This run uses the IHP SG13G2 PDK with a modified .lib file. The gates' delay, capacitance and power values were changed, so the results differ from those of the original IHP SG13G2. The other PDK files (.lef, .gds, wire RC) are unchanged.

<file path="src/rtl/sm3_pkg.sv">
// Shared widths, FSM encoding and the length-insertion helper for the SM3 padding stage.
package sm3_pkg;

  localparam int SM3_BLOCK_W = 512;
  localparam int LEN_W       = 64;
  localparam int BYTES_W     = 7;

  localparam logic [SM3_BLOCK_W-1:0] PAD80_BLOCK = {8'h80, {(SM3_BLOCK_W-8){1'b0}}};

  typedef enum logic [1:0] {
    IDLE,
    EMIT,
    EMIT_EXTRA
  } pad_state_t;

  // Bytes 56..63 (big-endian) are the low 64 bits of the block.
  function automatic logic [SM3_BLOCK_W-1:0] insert_len(
    input logic [SM3_BLOCK_W-1:0] blk,
    input logic [LEN_W-1:0]       len
  );
    logic [SM3_BLOCK_W-1:0] r;
    r = blk;
    r[LEN_W-1:0] = len;
    return r;
  endfunction

endpackage

</file>
<file path="src/rtl/sm3_pad_mask.sv">
// Keeps bytes 0..n-1 of a block, writes 0x80 at byte n (when n<64) and zeros the rest.
module sm3_pad_mask
  import sm3_pkg::*;
(
  input  logic [SM3_BLOCK_W-1:0] block,
  input  logic [BYTES_W-1:0]     n,
  output logic [SM3_BLOCK_W-1:0] masked
);

  always_comb begin
    masked = '0;
    for (int i = 0; i < SM3_BLOCK_W / 8; i++) begin
      if (BYTES_W'(i) < n) begin
        masked[SM3_BLOCK_W-1-8*i -: 8] = block[SM3_BLOCK_W-1-8*i -: 8];
      end else if (BYTES_W'(i) == n) begin
        masked[SM3_BLOCK_W-1-8*i -: 8] = 8'h80;
      end
    end
  end

endmodule

</file>
<file path="src/rtl/sm3_msg_pad.sv">
// SM3 message padding stage: tracks message bit length and emits one or two padded
// 512-bit blocks per input block to the compression core.
module sm3_msg_pad
  import sm3_pkg::*;
(
  input  logic                   io_mainClk,
  input  logic                   resetCtrl_systemReset,
  input  logic                   io_in_valid,
  output logic                   io_in_ready,
  input  logic [SM3_BLOCK_W-1:0] io_in_block,
  input  logic [BYTES_W-1:0]     io_in_bytes,
  input  logic                   io_in_first,
  input  logic                   io_in_last,
  output logic                   io_out_valid,
  input  logic                   io_out_ready,
  output logic [SM3_BLOCK_W-1:0] io_out_block,
  output logic                   io_out_first,
  output logic                   io_out_last,
  output logic                   io_err
);

  // Handshakes: a transfer happens on a rising edge where valid && ready. A source
  // holding valid keeps its payload stable until the transfer; valid never waits on ready.

  pad_state_t             state_q, state_d;
  logic [LEN_W-1:0]       len_q, len_d;
  logic                   msg_active_q, msg_active_d;
  logic                   err_q, err_d;
  logic                   out_valid_q, out_valid_d;
  logic [SM3_BLOCK_W-1:0] out_block_q, out_block_d;
  logic                   out_first_q, out_first_d;
  logic                   out_last_q, out_last_d;
  logic                   extra_q, extra_d;
  logic                   pad80_q, pad80_d;

  logic [SM3_BLOCK_W-1:0] masked;
  logic                   accept;
  logic                   bad;
  logic [LEN_W-1:0]       len_sum;

  sm3_pad_mask u_mask (
    .block  (io_in_block),
    .n      (io_in_bytes),
    .masked (masked)
  );

  assign io_in_ready  = (state_q == IDLE);
  assign io_out_valid = out_valid_q;
  assign io_out_block = out_block_q;
  assign io_out_first = out_first_q;
  assign io_out_last  = out_last_q;
  assign io_err       = err_q;

  assign accept  = io_in_valid && io_in_ready;
  assign bad     = (io_in_bytes > 7'd64) ||
                   (!io_in_last && (io_in_bytes != 7'd64)) ||
                   (!io_in_first && !msg_active_q);
  assign len_sum = (io_in_first ? '0 : len_q) + {54'b0, io_in_bytes, 3'b000};

  always_comb begin
    state_d      = state_q;
    len_d        = len_q;
    msg_active_d = msg_active_q;
    err_d        = err_q;
    out_valid_d  = out_valid_q;
    out_block_d  = out_block_q;
    out_first_d  = out_first_q;
    out_last_d   = out_last_q;
    extra_d      = extra_q;
    pad80_d      = pad80_q;

    case (state_q)
      IDLE: begin
        if (accept) begin
          if (bad) begin
            err_d = 1'b1;
          end else begin
            if (io_in_first) err_d = 1'b0;
            len_d        = len_sum;
            msg_active_d = !io_in_last;
            state_d      = EMIT;
            out_valid_d  = 1'b1;
            out_first_d  = io_in_first;
            out_block_d  = masked;
            out_last_d   = 1'b0;
            extra_d      = 1'b0;
            pad80_d      = 1'b0;
            if (io_in_last) begin
              // Length fits behind the data only when at most 55 data bytes are present.
              if (io_in_bytes <= 7'd55) begin
                out_block_d = insert_len(masked, len_sum);
                out_last_d  = 1'b1;
              end else begin
                extra_d = 1'b1;
                pad80_d = (io_in_bytes == 7'd64);
              end
            end
          end
        end
      end
      EMIT: begin
        if (io_out_ready) begin
          if (extra_q) begin
            state_d     = EMIT_EXTRA;
            out_block_d = insert_len(pad80_q ? PAD80_BLOCK : '0, len_q);
            out_first_d = 1'b0;
            out_last_d  = 1'b1;
            extra_d     = 1'b0;
          end else begin
            state_d     = IDLE;
            out_valid_d = 1'b0;
          end
        end
      end
      EMIT_EXTRA: begin
        if (io_out_ready) begin
          state_d     = IDLE;
          out_valid_d = 1'b0;
        end
      end
      default: begin
        state_d     = IDLE;
        out_valid_d = 1'b0;
      end
    endcase
  end

  always_ff @(posedge io_mainClk) begin
    if (resetCtrl_systemReset) begin
      state_q      <= IDLE;
      len_q        <= '0;
      msg_active_q <= 1'b0;
      err_q        <= 1'b0;
      out_valid_q  <= 1'b0;
      out_block_q  <= '0;
      out_first_q  <= 1'b0;
      out_last_q   <= 1'b0;
      extra_q      <= 1'b0;
      pad80_q      <= 1'b0;
    end else begin
      state_q      <= state_d;
      len_q        <= len_d;
      msg_active_q <= msg_active_d;
      err_q        <= err_d;
      out_valid_q  <= out_valid_d;
      out_block_q  <= out_block_d;
      out_first_q  <= out_first_d;
      out_last_q   <= out_last_d;
      extra_q      <= extra_d;
      pad80_q      <= pad80_d;
    end
  end

endmodule

</file>
<file path="config.mk">
export PLATFORM = ihp-sg13g2
export DESIGN_NAME = sm3_msg_pad
export DESIGN_NICKNAME = d
export VERILOG_FILES = /design/src/rtl/sm3_pkg.sv /design/src/rtl/sm3_pad_mask.sv /design/src/rtl/sm3_msg_pad.sv
export SDC_FILE = /design/constraint.sdc
export NUM_CORES = 1
export LEC_CHECK = 0
export BUFFER_PORTS_ARGS = -buffer_cell sg13g2_buf_2
export CAP_MARGIN = 20
export CELL_PAD_IN_SITES_DETAIL_PLACEMENT = 2
export CELL_PAD_IN_SITES_GLOBAL_PLACEMENT = 2
export CORE_ASPECT_RATIO = 0.9
export CORE_UTILIZATION = 33
export CTS_CLUSTER_DIAMETER = 120
export DETAILED_ROUTE_END_ITERATION = 16
export GPL_ROUTABILITY_DRIVEN = 0
export GPL_TIMING_DRIVEN = 0
export LIB_FILES = /design/modified/sg13g2_stdcell_typ_1p20V_25C.lib
export PLACE_DENSITY = 0.85
export SLEW_MARGIN = 40
export SYNTH_ARGS = -nofsm -noshare
export SYNTH_HDL_FRONTEND = slang
export SYNTH_SLANG_ARGS = --single-unit
export TNS_END_PERCENT = 100
</file>
<file path="constraint.sdc">
create_clock -name io_mainClk -period 2.75 [get_ports io_mainClk]
set_input_delay 0.275 -clock io_mainClk [delete_from_list [all_inputs] [get_ports io_mainClk]]
set_output_delay 0.275 -clock io_mainClk [all_outputs]
set_load 0.01 [all_outputs]
</file>
<file path="ihp-sg13g2_excerpts/config.mk">
# Excerpt of ihp-sg13g2/config.mk
# A value set with ?= is a default, which the design's own settings replace.
export DONT_USE_CELLS += \
sg13g2_lgcp_1 \
sg13g2_sighold \
sg13g2_slgcp_1 \
sg13g2_dfrbp_2
export CORE_MARGIN ?= 17.5
export PLACE_DENSITY ?= 0.65
export MIN_ROUTING_LAYER    ?= Metal2
export MAX_ROUTING_LAYER    ?= Metal5
</file>
<file path="ihp-sg13g2_excerpts/tech.lef">
# Excerpt of ihp-sg13g2/lef/sg13g2_tech.lef
LAYER Metal2
  TYPE ROUTING ;
  DIRECTION VERTICAL ;
  PITCH 0.48 ;
  WIDTH 0.20 ;
END Metal2
LAYER Metal3
  TYPE ROUTING ;
  DIRECTION HORIZONTAL ;
  PITCH 0.42 ;
  WIDTH 0.20 ;
END Metal3
LAYER Metal4
  TYPE ROUTING ;
  DIRECTION VERTICAL ;
  PITCH 0.48 ;
  WIDTH 0.20 ;
END Metal4
LAYER Metal5
  TYPE ROUTING ;
  DIRECTION HORIZONTAL ;
  PITCH 0.42 ;
  WIDTH 0.20 ;
END Metal5
# Excerpt of ihp-sg13g2/lef/sg13g2_stdcell.lef
SITE CoreSite
  CLASS CORE ;
  SIZE 0.48 BY 3.78 ;
END CoreSite
</file>
<file path="ihp-sg13g2_excerpts/setRC.tcl">
# Excerpt of ihp-sg13g2/setRC.tcl
# kohm/um and pF/um, for estimates until the routed wires are extracted.
set_layer_rc -layer Metal2 -resistance 2.53519E-03 -capacitance 1.69121E-04
set_layer_rc -layer Metal3 -resistance 1.54329E-03 -capacitance 1.82832E-04
set_layer_rc -layer Metal4 -resistance 6.31424E-04 -capacitance 1.66454E-04
set_layer_rc -layer Metal5 -resistance 6.84051E-04 -capacitance 8.57431E-05
set_wire_rc -signal -resistance 2.07259E-03 -capacitance 1.73072E-04
set_wire_rc -clock -resistance 2.48603E-03 -capacitance 1.44812E-04
</file>
<file path="ihp-sg13g2_excerpts/modified/cells.lib">
/* modified .lib (not the original values) */
/* Excerpt of the modified library that the flow read. Cells: for some kinds of gate, the type with
   the most total area after synthesis of the first run. Some cells of the worst setup path after
   layout of the first run are included. Delay tables are given for some arcs of that path, cut to
   the rows and columns near its slews and loads. Of an arc's conditions, only those that set its
   delay on the path are kept. The other tables are samples, cut to their first index points. Other
   cells, attributes and tables are omitted. */
/* /design/modified/sg13g2_stdcell_typ_1p20V_25C.lib (modified) */
library (sg13g2_stdcell_typ_1p20V_25C) {
  delay_model : table_lookup;
  capacitive_load_unit (1,pf);
  leakage_power_unit : "1pW";
  time_unit : "1ns";
  voltage_unit : "1V";
  nom_voltage : 1.2;
  power_lut_template (POWER_7x7ds1) {
    variable_1 : input_transition_time;
    variable_2 : total_output_net_capacitance;
  }
  lu_table_template (TIMING_DELAY_7x7ds1) {
    variable_1 : input_net_transition;
    variable_2 : total_output_net_capacitance;
  }
  power_lut_template (passive_POWER_7x1ds1) {
    variable_1 : input_transition_time;
  }
  cell (sg13g2_a221oi_1) {
    area : 14.5152;
    pin (Y) {
      direction : "output";
      function : "!((A1*A2)+(B1*B2)+C1)";
      timing () {
        related_pin : "B2";
        timing_sense : negative_unate;
        timing_type : combinational;
        when : "(A1 * !A2 * B1 * !C1)";
        cell_rise (TIMING_DELAY_7x7ds1) {
          index_1 ("0.0966, 0.174");
          index_2 ("0.0234, 0.039, 0.0648");
          values ( \
            "0.367973, 0.517942, 0.765627", \
            "0.397132, 0.547282, 0.794636" \
          );
        }
      }
    }
    pin (A1) {
      direction : "input";
      capacitance : 0.00264023;
      rise_capacitance : 0.00261771;
      fall_capacitance : 0.00266275;
    }
    pin (A2) {
      direction : "input";
      capacitance : 0.0026722;
      rise_capacitance : 0.00271518;
      fall_capacitance : 0.00262923;
    }
    pin (B1) {
      direction : "input";
      capacitance : 0.00260283;
      rise_capacitance : 0.00259543;
      fall_capacitance : 0.00261024;
    }
    pin (B2) {
      direction : "input";
      capacitance : 0.00268833;
      rise_capacitance : 0.00274587;
      fall_capacitance : 0.00263079;
    }
    pin (C1) {
      direction : "input";
      capacitance : 0.00254175;
      rise_capacitance : 0.0026107;
      fall_capacitance : 0.0024728;
    }
  }
  cell (sg13g2_a22oi_1) {
    area : 10.8486;
    cell_leakage_power : 118.035;
    pin (Y) {
      direction : "output";
      function : "!((A1*A2)+(B1*B2))";
      internal_power () {
        related_pin : "B2";
        rise_power (POWER_7x7ds1) {
          index_1 ("0.0186, 0.0966");
          index_2 ("0.001, 0.0234");
          values ( \
            "0.00315501, 0.00345293", \
            "0.00283214, 0.00317724" \
          );
        }
      }
    }
    pin (A1) {
      direction : "input";
      capacitance : 0.00276221;
      rise_capacitance : 0.00274171;
      fall_capacitance : 0.00278272;
    }
    pin (A2) {
      direction : "input";
      capacitance : 0.00275516;
      rise_capacitance : 0.00280088;
      fall_capacitance : 0.00270945;
    }
    pin (B1) {
      direction : "input";
      capacitance : 0.0027037;
      rise_capacitance : 0.00282579;
      fall_capacitance : 0.00258162;
    }
    pin (B2) {
      direction : "input";
      capacitance : 0.0026837;
      rise_capacitance : 0.00274012;
      fall_capacitance : 0.00262728;
    }
  }
  cell (sg13g2_and2_1) {
    area : 9.072;
    cell_leakage_power : 188.526;
    pin (X) {
      direction : "output";
      function : "(A*B)";
      timing () {
        related_pin : "B";
        timing_sense : positive_unate;
        timing_type : combinational;
        cell_rise (TIMING_DELAY_7x7ds1) {
          index_1 ("0.0186, 0.0966");
          index_2 ("0.001, 0.0234");
          values ( \
            "0.111966, 0.220737", \
            "0.160816, 0.270834" \
          );
        }
      }
    }
    pin (A) {
      direction : "input";
      capacitance : 0.00188149;
      rise_capacitance : 0.00188283;
      fall_capacitance : 0.00188015;
    }
    pin (B) {
      direction : "input";
      capacitance : 0.00187673;
      rise_capacitance : 0.00191623;
      fall_capacitance : 0.00183723;
    }
  }
  cell (sg13g2_buf_1) {
    area : 7.2576;
    cell_leakage_power : 110.317;
    pin (X) {
      direction : "output";
      function : "A";
    }
    pin (A) {
      direction : "input";
      capacitance : 0.00212759;
      rise_capacitance : 0.00215517;
      fall_capacitance : 0.00210001;
    }
  }
  cell (sg13g2_buf_8) {
    area : 23.5872;
    pin (X) {
      direction : "output";
      function : "A";
      timing () {
        related_pin : "A";
        timing_sense : positive_unate;
        timing_type : combinational;
        cell_rise (TIMING_DELAY_7x7ds1) {
          index_1 ("0.0186, 0.0966, 0.174");
          index_2 ("0.001, 0.1872");
          values ( \
            "0.0608987, 0.140295", \
            "0.10211, 0.182788", \
            "0.128921, 0.211739" \
          );
        }
      }
    }
    pin (A) {
      direction : "input";
      capacitance : 0.00805183;
      rise_capacitance : 0.00818632;
      fall_capacitance : 0.00791736;
    }
  }
  cell (sg13g2_dfrbpq_1) {
    area : 48.9888;
    cell_leakage_power : 464.57;
    pin (Q) {
      direction : "output";
      function : "IQ";
      timing () {
        related_pin : "CLK";
        timing_sense : non_unate;
        timing_type : rising_edge;
        cell_rise (TIMING_DELAY_7x7ds1) {
          index_1 ("0.0186, 0.0966, 0.174");
          index_2 ("0.0234, 0.039");
          values ( \
            "0.356705, 0.426444", \
            "0.41812, 0.488046", \
            "0.459253, 0.52916" \
          );
        }
      }
    }
    pin (CLK) {
      direction : "input";
      capacitance : 0.00199417;
      rise_capacitance : 0.00213793;
      fall_capacitance : 0.00182645;
      internal_power () {
        rise_power (passive_POWER_7x1ds1) {
          index_1 ("0.0186, 0.0966");
          values ( \
            "0.0142504, 0.013752" \
          );
        }
      }
    }
    pin (D) {
      direction : "input";
      capacitance : 0.00102213;
      rise_capacitance : 0.00101486;
      fall_capacitance : 0.0010294;
    }
    pin (RESET_B) {
      direction : "input";
      capacitance : 0.0036624;
      rise_capacitance : 0.00366954;
      fall_capacitance : 0.00365643;
    }
    ff (IQ,IQN) {
      clear : "RESET_B'";
      clocked_on : "CLK";
      next_state : "D";
    }
  }
  cell (sg13g2_inv_1) {
    area : 5.4432;
    cell_leakage_power : 54.8128;
    pin (Y) {
      direction : "output";
      function : "!(A)";
      timing () {
        related_pin : "A";
        timing_sense : negative_unate;
        timing_type : combinational;
        cell_rise (TIMING_DELAY_7x7ds1) {
          index_1 ("0.0186, 0.0966, 0.174");
          index_2 ("0.001, 0.0234");
          values ( \
            "0.0201534, 0.083199", \
            "0.0390367, 0.124831", \
            "0.0484701, 0.157809" \
          );
        }
      }
    }
    pin (A) {
      direction : "input";
      capacitance : 0.00289612;
      rise_capacitance : 0.00294839;
      fall_capacitance : 0.00284387;
    }
  }
  cell (sg13g2_mux2_1) {
    area : 18.144;
    cell_leakage_power : 295.607;
    pin (X) {
      direction : "output";
      function : "(!S*A0)+(S*A1)";
      timing () {
        related_pin : "A0";
        timing_sense : positive_unate;
        timing_type : combinational;
        cell_rise (TIMING_DELAY_7x7ds1) {
          index_1 ("0.0186, 0.0966, 0.174");
          index_2 ("0.001, 0.0234, 0.039");
          values ( \
            "0.0785401, 0.148746, 0.192875", \
            "0.113845, 0.184382, 0.228606", \
            "0.13787, 0.209294, 0.253661" \
          );
        }
      }
    }
    pin (A0) {
      direction : "input";
      capacitance : 0.00272494;
      rise_capacitance : 0.00276655;
      fall_capacitance : 0.00268332;
    }
    pin (A1) {
      direction : "input";
      capacitance : 0.00282692;
      rise_capacitance : 0.00286836;
      fall_capacitance : 0.00278547;
    }
    pin (S) {
      direction : "input";
      capacitance : 0.0049493;
      rise_capacitance : 0.00499466;
      fall_capacitance : 0.00490395;
    }
  }
  cell (sg13g2_nand2_1) {
    area : 7.2576;
    cell_leakage_power : 121.056;
    pin (Y) {
      direction : "output";
      function : "!(A*B)";
    }
    pin (A) {
      direction : "input";
      capacitance : 0.00282821;
      rise_capacitance : 0.00286909;
      fall_capacitance : 0.00278734;
    }
    pin (B) {
      direction : "input";
      capacitance : 0.00291856;
      rise_capacitance : 0.00303411;
      fall_capacitance : 0.002803;
    }
  }
  cell (sg13g2_nand4_1) {
    area : 10.8864;
    pin (Y) {
      direction : "output";
      function : "!(A*B*C*D)";
      timing () {
        related_pin : "D";
        timing_sense : negative_unate;
        timing_type : combinational;
        cell_fall (TIMING_DELAY_7x7ds1) {
          index_1 ("0.0186, 0.0966");
          index_2 ("0.001, 0.0234, 0.039");
          values ( \
            "0.0862746, 0.271326, 0.398777", \
            "0.113146, 0.301584, 0.429411" \
          );
        }
      }
    }
    pin (A) {
      direction : "input";
      capacitance : 0.00281361;
      rise_capacitance : 0.00284442;
      fall_capacitance : 0.00278279;
    }
    pin (B) {
      direction : "input";
      capacitance : 0.00295013;
      rise_capacitance : 0.00304484;
      fall_capacitance : 0.00285542;
    }
    pin (C) {
      direction : "input";
      capacitance : 0.00296849;
      rise_capacitance : 0.00307565;
      fall_capacitance : 0.00286133;
    }
    pin (D) {
      direction : "input";
      capacitance : 0.00293935;
      rise_capacitance : 0.00305884;
      fall_capacitance : 0.00281987;
    }
  }
  cell (sg13g2_nor2_1) {
    area : 7.2576;
    cell_leakage_power : 84.582;
    pin (Y) {
      direction : "output";
      function : "!(A+B)";
      internal_power () {
        related_pin : "B";
        rise_power (POWER_7x7ds1) {
          index_1 ("0.0186, 0.0966, 0.174");
          index_2 ("0.001, 0.0234, 0.039");
          values ( \
            "0.00261938, 0.0031093, 0.00311224", \
            "0.00252156, 0.00281228, 0.00285393", \
            "0.00270225, 0.00278635, 0.00280867" \
          );
        }
      }
    }
    pin (A) {
      direction : "input";
      capacitance : 0.0022501;
      rise_capacitance : 0.00222901;
      fall_capacitance : 0.00227119;
    }
    pin (B) {
      direction : "input";
      capacitance : 0.0021601;
      rise_capacitance : 0.00221465;
      fall_capacitance : 0.00210555;
    }
  }
  cell (sg13g2_nor2b_2) {
    area : 12.7008;
    pin (Y) {
      direction : "output";
      function : "!(A+!B_N)";
      timing () {
        related_pin : "B_N";
        timing_sense : positive_unate;
        timing_type : combinational;
        cell_rise (TIMING_DELAY_7x7ds1) {
          index_1 ("0.0966, 0.174");
          index_2 ("0.001, 0.0468, 0.078");
          values ( \
            "0.179539, 0.388276, 0.527003", \
            "0.218418, 0.428376, 0.56705" \
          );
        }
      }
    }
    pin (A) {
      direction : "input";
      capacitance : 0.00419702;
      rise_capacitance : 0.00431271;
      fall_capacitance : 0.00408134;
    }
    pin (B_N) {
      direction : "input";
      capacitance : 0.00198355;
      rise_capacitance : 0.00201651;
      fall_capacitance : 0.00195058;
    }
  }
  cell (sg13g2_o21ai_1) {
    area : 9.072;
    cell_leakage_power : 191.226;
    pin (Y) {
      direction : "output";
      function : "!((A1+A2)*B1)";
      timing () {
        related_pin : "A1";
        timing_sense : negative_unate;
        timing_type : combinational;
        cell_rise (TIMING_DELAY_7x7ds1) {
          index_1 ("0.0186, 0.0966, 0.174");
          index_2 ("0.001, 0.0234, 0.039");
          values ( \
            "0.0962518, 0.322023, 0.476617", \
            "0.137302, 0.368686, 0.523688", \
            "0.163993, 0.408622, 0.564191" \
          );
        }
      }
    }
    pin (A1) {
      direction : "input";
      capacitance : 0.0028321;
      rise_capacitance : 0.00290991;
      fall_capacitance : 0.00275429;
    }
    pin (A2) {
      direction : "input";
      capacitance : 0.0028061;
      rise_capacitance : 0.00296313;
      fall_capacitance : 0.00264907;
    }
    pin (B1) {
      direction : "input";
      capacitance : 0.00269609;
      rise_capacitance : 0.00277168;
      fall_capacitance : 0.0026205;
    }
  }
  cell (sg13g2_or2_1) {
    area : 9.072;
    cell_leakage_power : 113.746;
    pin (X) {
      direction : "output";
      function : "(A+B)";
      timing () {
        related_pin : "A";
        timing_sense : positive_unate;
        timing_type : combinational;
        cell_rise (TIMING_DELAY_7x7ds1) {
          index_1 ("0.0186, 0.0966");
          index_2 ("0.001, 0.0234, 0.039");
          values ( \
            "0.079477, 0.172501, 0.233741", \
            "0.131878, 0.225639, 0.286955" \
          );
        }
      }
    }
    pin (A) {
      direction : "input";
      capacitance : 0.00212313;
      rise_capacitance : 0.002115;
      fall_capacitance : 0.00213124;
    }
    pin (B) {
      direction : "input";
      capacitance : 0.00197552;
      rise_capacitance : 0.00202011;
      fall_capacitance : 0.00193093;
    }
  }
  cell (sg13g2_tiehi) {
    area : 7.2576;
    cell_leakage_power : 85.9378;
    pin (L_HI) {
      direction : "output";
      function : "1";
    }
  }
  cell (sg13g2_xnor2_1) {
    area : 14.5152;
    cell_leakage_power : 208.401;
    pin (Y) {
      direction : "output";
      function : "!(A^B)";
      timing () {
        related_pin : "A";
        timing_sense : non_unate;
        timing_type : combinational;
        cell_rise (TIMING_DELAY_7x7ds1) {
          index_1 ("0.0186, 0.0966");
          index_2 ("0.001, 0.0234");
          values ( \
            "0.0761545, 0.260981", \
            "0.114713, 0.306016" \
          );
        }
      }
    }
    pin (A) {
      direction : "input";
      capacitance : 0.0047223;
      rise_capacitance : 0.00475018;
      fall_capacitance : 0.00469442;
    }
    pin (B) {
      direction : "input";
      capacitance : 0.00427418;
      rise_capacitance : 0.00429207;
      fall_capacitance : 0.00425629;
    }
  }
}
</file>
(results with the modified .lib)
; ---- Yosys cells after proc, flatten, opt, wreduce, memory -nomap -nowiden
; Index checks and enable logic that the tools add are counted.
; W data, S select, Z words.
[totals]
out_inout_bits = 517
in_bits = 525
rom_bits = 0
wordCells = 339
memories = 0
ff_bits = 585
latch_bits = 0
mem_bits_rw = 0
[classes]
order_cmp = 66
shift = 0
eq_ne = 73
n_addsub = 1
muxes = 170
n_reduce_logical = 18
div_mod_pow = 0
bitwise = 1
n_mul = 0
[op_table]
columns = operator, n
row1 = $mux W512, 5
row2 = $mux W8, 128
row3 = $pmux W512 S2, 1
row4 = $eq A6 B7 Y1 const A, 32
row5 = $lt A6 B7 Y1 const A, 32
row6 = $mux W64, 3
row7 = $eq A5 B7 Y1 const A, 16
row8 = $lt A5 B7 Y1 const A, 16
row9 = $add A64 B10 Y64, 1
row10 = $eq A4 B7 Y1 const A, 8
row11 = $lt A4 B7 Y1 const A, 8
row12 = $eq A3 B7 Y1 const A, 4
row13 = $lt A3 B7 Y1 const A, 4
row14 = $mux W1, 23
row15 = $eq A2 B7 Y1 const A, 2
row16 = $lt A1 B7 Y1 const A, 2
row17 = $lt A2 B7 Y1 const A, 2
row18 = $mux W2, 5
row19 = $ne A2 B2 Y1 const B, 5
row20 = $reduce_and A5 Y1, 2
row21 = $reduce_and A4 Y1, 2
row22 = $eq A1 B7 Y1 const A, 1
row23 = $eq A7 B7 Y1 const B, 1
row24 = $gt A7 B7 Y1 const B, 1
row25 = other kinds (16), 25

; ---- Depth between registers and ports, before layout
; Gate-level depths: netlist of the first run.
[depth]
ltp_word = 8
depth_mapped = 14
depth_no_buf = 8

; ---- Cells and area by module
; Synthesis of the first run repeated with hierarchy kept, for this count alone.
[hier_totals]
hier_cells = 3672
hier_area_um2 = 57248.1
[modules_own_cells]
columns = module, seq_area_each_um2, instances, cells_each, area_each_um2
row1 = sm3_msg_pad, 28658.4, 1, 2857, 49751.3
row2 = sm3_pad_mask, 0.0, 1, 815, 7496.8

; ---- Worst setup path before layout of the first run
; No wires, ideal clock.
[synth_path]
path_type = flip-flop to flip-flop
start = register len_q[13]
end = register out_block_q[58], in the netlist io_out_block[58]
slack_ps = 331
period_less_slack_ps = 2419
setup_time_ps = 239
arrival_time_ps = 2181
stages_incl_launch_ff = 13
cell_sequence = dfrbpq_1 buf_16 nand3_1 buf_4 nor4_2 and4_1 buf_8 nand3_1 buf_4 nor4_2 xor2_1 a221oi_1 nor4_2
[synth_via]
elab_chain_len = 7
[synth_lines]
columns = element, line
row1 = from (decl), sm3_msg_pad.sv:26  ; logic [LEN_W-1:0] len_q, len_d;
row2 = from (signal assigned), sm3_msg_pad.sv:142  ; len_q <= len_d;
row3 = $mux W64, sm3_msg_pad.sv:58  ; assign len_sum = (io_in_first ? '0 : len_q) + {54'b0, io_in_bytes, 3'b000};
row4 = $add A64 B10 Y64, sm3_msg_pad.sv:58
row5 = $mux W64, sm3_msg_pad.sv:90  ; if (io_in_bytes <= 7'd55) begin
row6 = $mux W64, sm3_msg_pad.sv:88  ; if (io_in_last) begin
row7 = $mux W512, sm3_msg_pad.sv:75  ; if (bad) begin
row8 = $mux W512, sm3_msg_pad.sv:74  ; if (accept) begin
row9 = $pmux W512 S2, sm3_msg_pad.sv:72  ; case (state_q)
row10 = to (signal assigned), sm3_msg_pad.sv:146  ; out_block_q <= out_block_d;
row11 = to (decl), sm3_msg_pad.sv:30  ; logic [SM3_BLOCK_W-1:0] out_block_q, out_block_d;
; No other way between the ends. The select of a mux whose other input is x is not followed.
; A chain may end at the register's enable or synchronous reset.

; ---- Worst setup path in the final report of the first run
[layout_path]
start = register len_q[38]
end = register out_block_q[59], in the netlist io_out_block[59]
; Same word-level chain as after synthesis.

; ---- The excerpt's cells in the synthesized netlist of the first run
[synth_cells_by_type]
columns = cell, n, total_area_um2
row1 = dfrbpq_1, 585, 28658.4
row2 = a22oi_1, 347, 3764.5
row3 = nor2_1, 510, 3701.4
row4 = buf_1, 321, 2329.7
row5 = nand2_1, 244, 1770.9
row6 = o21ai_1, 181, 1642.0
row7 = a221oi_1, 81, 1175.7
row8 = and2_1, 65, 589.7
row9 = nand4_1, 34, 370.1
row10 = xnor2_1, 20, 290.3
row11 = inv_1, 43, 234.1
row12 = mux2_1, 11, 199.6
row13 = buf_8, 8, 188.7
row14 = or2_1, 20, 181.4
row15 = nor2b_2, 1, 12.7
row16 = tiehi, 1, 7.3
row17 = types not in the excerpt (18), 845, 8591.2
row18 = all cells, 3317, 53707.6

; ---- Worst setup path after layout of the first run, arc by arc
; With extracted wires. A load is pins plus wire; the timer also models wire resistance, so a delay can differ from the table's value at that load.
[layout_launch]
path_type = flip-flop to flip-flop
launch_clk_at_ns = 0.3891
[layout_arcs]
columns = cell, pins, edge_in_out, input_wire_delay_ns, input_slew_ns, fanout, load_cap_pF, cell_delay_ns
row1 = dfrbpq_1, CLK->Q, rise->rise, 0.0000, 0.0294, 4, 0.0250, 0.3721
row2 = nor2b_2, B_N->Y, rise->rise, 0.0002, 0.1727, 2, 0.0202, 0.3053
row3 = nand4_1, C->Y, rise->fall, 0.0004, 0.1542, 1, 0.0060, 0.1666
row4 = buf_4, A->X, fall->fall, 0.0001, 0.1297, 2, 0.0180, 0.1334
row5 = nor3_2, A->Y, fall->rise, 0.0004, 0.0348, 2, 0.0129, 0.1978
row6 = buf_1, A->X, rise->rise, 0.0001, 0.1924, 1, 0.0106, 0.1484
row7 = and2_1, B->X, rise->rise, 0.0002, 0.0611, 2, 0.0118, 0.1915
row8 = and4_1, C->X, rise->rise, 0.0002, 0.0949, 2, 0.0207, 0.3741
row9 = buf_8, A->X, rise->rise, 0.0004, 0.1695, 3, 0.0290, 0.1397
row10 = nand4_1, D->Y, rise->fall, 0.0006, 0.0372, 1, 0.0102, 0.1694
row11 = a221oi_1, B2->Y, fall->rise, 0.0001, 0.1676, 1, 0.0266, 0.4253
row12 = a21o_1, B1->X, rise->rise, 0.0010, 0.4205, 1, 0.0068, 0.1853
[layout_capture]
arrival_time_ns = 3.2018
t_required_ns = 2.9376
slack_ns = -0.2642

(results with the modified .lib)
==> results of run 1 <==
[layout by cell type (no fill, tap or decap), types with 16 or more instances in the layout]
cell,count
a21o_1,29
a21oi_1,288
a221oi_1,81
a22oi_1,347
and2_1,64
and3_1,17
buf_1,567
buf_16,105
buf_2,1177
buf_4,80
buf_8,59
dfrbpq_1,573
dlygate4sd3_1,79
inv_1,43
nand2_1,242
nand2b_1,16
nand3_1,173
nand4_1,34
nor2_1,495
nor2b_1,21
nor3_1,73
nor4_1,23
nor4_2,30
o21ai_1,181
or2_1,20
tiehi,585
xnor2_1,20
[worst max-delay path by stage]
stage / startpoint / to / cells past startpoint
after floorplan: len_q[13] / io_out_block[58] / 12
after global placement: io_in_bytes[1] / io_out_block[79] / 12
after detailed placement: io_in_first / io_out_block[170] / 19
after CTS: len_q[29] / io_out_block[59] / 14
after global routing: len_q[11] / io_out_block[41] / 15
final: len_q[38] / io_out_block[59] / 11
[logic make-up after synthesis]
family                    Yosys count
and+or+nand+nor                  1277
AOI/OAI and AO/OA                 931
DFF                               585
buffers and inverters             482
xor gates and xnor gates           30
muxes                              11
other                               1
[routing by layer]
| metal | global-route usage | vias up |
|---|---|---|
| Metal4 | 0.0248 | 184 |
| Metal2 | 0.392 | 18100 |
| Metal3 | 0.323 | 2064 |
| Metal1 | - | 16000 |
| Metal5 | 0.00549 | - |
[state kept, by name, summed over array words and instances (netlist names)]
name / flops
io_err: 1
len_q: 64
extra_q: 1
state_q: 2
io_out_last: 1
io_out_valid: 1
pad80_q: 1
io_out_first: 1
msg_active_q: 1
io_out_block: 512
[critical path: stages, from the launching register on]
cell      delay, ps
dfrbpq_1        370
nor2b_2         310
nand4_1         170
buf_4           130
nor3_2          200
buf_1           150
and2_1          190
and4_1          370
buf_8           140
nand4_1         170
a221oi_1        430
a21o_1          190
[power breakdown]
group / internal [mW] / switching (mW) / total, mW
registers: 15.1 / 0.0706 / 15.2
logic: 0.804 / 1.09 / 1.90
clock network: 6.55 / 2.63 / 9.19
total: 22.5 / 3.79 / 26.3
[final cells by class]
class	instances	area, um2
Fill cell	10400	82700
Sequential cell	585	28700
Timing Repair Buffer	1540	14900
Buffer	427	4020
Clock buffer	100	4450
Multi-Input combinational cell	2249	21400
Tie cell	585	4250
Inverter	43	234
[timing repair]
| item | 4_1_cts | 5_1_grt |
|---|---|---|
| pin swaps | 40 | 78 |
| hold buffers | 0 | 79 |
| endpoints found under the setup margin | 556 | 397 |
| setup buffers | 99 | 87 |
| endpoints found under the hold margin | 0 | 79 |
| gates resized for setup | 205 | 184 |
| cloned | 0 | 0 |
==> impl_metrics.tcl, run 1 <==
set metrics [dict create \
    status "finished, violations left" \
    violations "max-fanout violations, negative setup slack" \
    synthCells 3317 \
    clock_latency_ps 390 \
    drc_errors 0 \
    worstRegToRegCells 11 \
    wl_metal2_um 131000 \
    synth_comb_area_leader "simple AND/OR/NAND/NOR gates" \
    synth.most_common_cell "dfrbpq_1" \
    areaGrowthSynthToFinish_pct 45.0 \
    whs_ps 103 \
    syn-cell-area_mm2 0.0537 \
    end_kind "register" \
    cts.clk_slew.worst_paths_ps 30 \
    synth_ff_type "dfrbpq_1" \
    finish.instance_area_mm2 0.0779 \
    dp_cells 5197 \
    synthTopCellsByArea "dfrbpq_1 (53%), a22oi_1 (7.0%), nor2_1 (6.9%)" \
    synth_top_area_frac 0.534 \
    wl_metal4_um 25300 \
    die_w_um 460 \
    grt_first_pass_wirelength_um 374000 \
    hpwl_um 238000 \
    post-route-period-util 1.10 \
    ctsLongestPathBuffers 3 \
    r2r_slack_ps -260 \
    placed_area_mm2 0.0692 \
    worst_pin_slew_ps 1020 \
    rows 100 \
    finalHoldViolations 0 \
    worst-endpoint-arrival_ps 3200 \
    whs_path_depth 3 \
    start_util 0.335 \
    report.final.setup_viol 60 \
    grt.overflow.total 0 \
    die_h_um 418 \
    numPortBuffers 1032 \
    leakagePower_nw 7700 \
    wirelength_um 299000 \
    period_needed_ps 3010 \
    final.setup.tns_ps -5340 \
    skew_ps 23.9 \
    dieArea_mm2 0.192 \
    cts_tree "done" \
    avgSynthCellArea_um2 16.2 \
    hold_end "io_out_block[125]" \
    cts_root_buf "buf_16" \
    synth_compound_area_frac 0.179 \
    ir_drop_mv 14.1 \
    highest_layer "Metal5" \
    taps 0 \
    numCtsBuffers 91 \
    grt_util_all_layers 0.185 \
    synth-seq-cells 585 \
    coreArea_mm2 0.161 \
    finalPower_mw 26.3 \
    fin_cells 5529 \
    crit_fanout 4 \
    slew_viol_final 0 \
    drt-initial-drc-count 3499 \
    maxSlewHeadroom 0.593 \
    ant_nets 0 \
    synth-simple-area-share 0.202 \
    antenna-diode-count 0 \
    min_from "io_in_block[125]" \
    ys_warn_count 1 \
    io_pins 1042 \
    nets 6047 \
    numClockSinks 585 \
    power.density_mw_per_mm2 337 \
    max_cap_viol_count 0 \
    antenna_found_initial 0 \
    grt_pass1_vias 35300 \
    synth.largest_area_cell "dfrbpq_1" \
    r2r-start "len_q[38]" \
    critPathRequiredTime_ps 2940 \
    viasPerCell 6.57 \
    synth_mux_area_frac 0.00372 \
    seq_area_frac_synth 0.534 \
    r2r_end "io_out_block[59]" \
    grt_max_degree 17 \
    post-route-util 0.485 \
    synth_xor_xnor_area_share 0.00811 \
    post-route-worst-setup-slack_ps -264 \
    drv_fanout 1 \
    yosys-top-cells-count "dfrbpq_1 (585), nor2_1 (510), a22oi_1 (347)" \
    ys_types 34 \
    cp-start-kind "register" \
    dr_wl_metal3_um 138000 \
    wl_per_cell_um 54.0 \
    hold_class "input pin to register" \
    place_ws_ps -1680 \
    htreeDepth 4 \
    rsz0062_at_grt "true" \
    max_freq_mhz 332 \
    first_pass_iters 5 \
    via_count 36300 \
    drive_above_1_share 0.272 \
    crit_type "register to register" \
]
Note: power is estimated with default switching activity, not from simulation.
==> run 2, diff against run 1 <==
--- a/config.mk
+++ b/config.mk
@@ -17,6 +17,7 @@
 export GPL_TIMING_DRIVEN = 0
 export LIB_FILES = /design/modified/sg13g2_stdcell_typ_1p20V_25C.lib
 export PLACE_DENSITY = 0.85
+export RECOVER_POWER = 100
 export SLEW_MARGIN = 40
 export SYNTH_ARGS = -nofsm -noshare
 export SYNTH_HDL_FRONTEND = slang
(results with the modified .lib)
==> run 2 against run 1 <==
Against the previous run:
- the flow still finishes with violations (max-fanout violations, negative setup slack)
- global-route usage is the same
- setup slack worse by 36 ps
- cell count about the same
- first-iteration DRC count decreased by 6.9%
- power decreased by 0.20%
- cell area fell by 1.2%
==> impl_metrics.tcl, run 2 (same netlist as run 1, synthesis figures left out) <==
set metrics [dict create \
    cts_tree "done" \
    dieArea_mm2 0.192 \
    drt-initial-drc-count 3256 \
    antenna_found_initial 1 \
    wl_metal4_um 26500 \
    die_h_um 418 \
    violations "max-fanout violations, negative setup slack" \
    end_kind "register" \
    grt_max_degree 17 \
    path_delay_family "buffers and inverters" \
    worstSetupEndpoint "io_out_block[59]" \
    leakagePower_nw 7700 \
    nets 6047 \
    crit_type "input pin to register" \
    ir_drop_mv 14.2 \
    hold_class "input pin to register" \
    hpwl_um 238000 \
    taps 0 \
    worstRegToRegCells 11 \
    coreArea_mm2 0.161 \
    report.final.setup_viol 303 \
    post-route-worst-setup-slack_ps -300 \
    grt_pass1_vias 35300 \
    multi_input_area_mm2 0.0214 \
    grt_first_pass_wirelength_um 374000 \
    r2r_end "io_out_block[59]" \
    via_count 36300 \
    htreeDepth 4 \
    rows 100 \
    mostFrequentLayoutCells "buf_1 (1099), buf_2 (647), tiehi (585)" \
    wl_metal2_um 129000 \
    final.setup.tns_ps -22620 \
    grt_util_all_layers 0.185 \
    wl_per_cell_um 53.9 \
    crit_fanout 8 \
    r2r_slack_ps -300 \
    n_fill_cell 10600 \
    numClockSinks 585 \
    r2r-start "len_q[38]" \
    whs_ps 102 \
    cts_root_buf "buf_16" \
    critPathRequiredTime_ps 2940 \
    path_cells "buf_8, buf_1, buf_2, inv_1, buf_1, buf_2, buf_4, buf_2, buf_1, buf_2, nand4_1, a221oi_1, a21o_1" \
    cts.clk_slew.worst_paths_ps 30 \
    ctsLongestPathBuffers 3 \
    areaGrowthSynthToFinish_pct 43.3 \
    max_cap_viol_count 0 \
    clock_latency_ps 400 \
    post-route-period-util 1.11 \
    die_w_um 460 \
    maxSlewHeadroom 0.615 \
    wirelength_um 298000 \
    cp-startpoint "io_in_first" \
    seq_area_mm2 0.0287 \
    skew_ps 24.3 \
    numPortBuffers 1032 \
    period_needed_ps 3050 \
    max_freq_mhz 328 \
    highest_layer "Metal5" \
    finalHoldViolations 0 \
    grt.overflow.total 0 \
    start_util 0.335 \
    largest_reg_flops 512 \
    mostFrequentLayoutCell "buf_1" \
    slew_viol_final 0 \
    rsz0062_at_grt "true" \
    ant_nets 0 \
    cpPeakStageDelay_ps 460 \
    drive_above_1_share 0.176 \
    dr_wl_metal3_um 138000 \
    drv_fanout 1 \
    io_pins 1042 \
    power.density_mw_per_mm2 341 \
    numCtsBuffers 91 \
    worst_pin_slew_ps 966 \
    drc_errors 0 \
    status "finished, violations left" \
    cp_slowest_cell "a221oi_1" \
    cp-start-kind "input pin" \
    worst-endpoint-arrival_ps 3240 \
    cp_num_cells 13 \
    critPathMostFrequentCell "buf_2" \
    first_pass_iters 5 \
    viasPerCell 6.56 \
    critPathBufInv 10 \
]
## run 2: routing by layer
metal   track usage  up-vias
Metal5      0.00549        -
Metal4       0.0248      187
Metal3        0.323     2135
Metal2        0.392    18000
Metal1            -    16000
## run 2: worst reg2reg max path, delay by kind of cell (launching register included)
family	cells	stage delay, ps
AND/OR/NAND/NOR	6	1390
AO/OA/AOI/OAI	2	650
buffers and inverters	3	410
flip-flops	1	380
## run 2: worst min-delay path by stage
stage / startpoint / to / slack, ps / cells after the start
finish: io_in_block[125] / io_out_block[125] / 100 / 3
floorplan: pad80_q / pad80_q / 400 / 2
detailed placement: io_out_block[202] / io_out_block[202] / 420 / 2
CTS: io_in_block[412] / io_out_block[412] / 4 / 3
global route: io_in_block[499] / io_out_block[499] / -10 / 3
global placement: io_out_block[411] / io_out_block[411] / 410 / 2
## run 2: final cells by class
type                            count  share of cell area
Sequential cell                   585               0.373
Buffer                            427              0.0517
Clock buffer                      100              0.0578
Antenna cell                        4            0.000283
Tie cell                          585              0.0552
Timing Repair Buffer             1540               0.182
Multi-Input combinational cell   2249               0.278
Inverter                           43             0.00304
## run 2: where the power goes
part | total (mW) | switching [mW] | internal [mW]
Clock | 9.18 | 2.62 | 6.55
Sequential | 15.2 | 0.0682 | 15.1
Combinational | 1.85 | 1.09 | 0.763
## run 2: what timing repair did
action / 4_1_cts / 5_1_grt
gates resized for setup: 205 / 184
endpoints found under the hold margin: 0 / 79
setup buffers: 99 / 87
hold buffers: 0 / 79
pin swaps: 40 / 78
setup endpoints to repair: 556 / 397
## run 2: through the flow
stage	cells	instance area [um2]	util	power, mW	setup WS, ps
3_3_place_gp	4933	67300	0.419	16.8	-747
4_1_cts	5388	75200	0.468	25.9	-28.6
3_5_place_dp	5197	69200	0.431	16.9	-1680
5_1_grt	5530	76900	0.479	26.6	-320
2_1_floorplan	3901	58000	-	15.9	331
6_report	5533	77000	0.479	26.2	-300
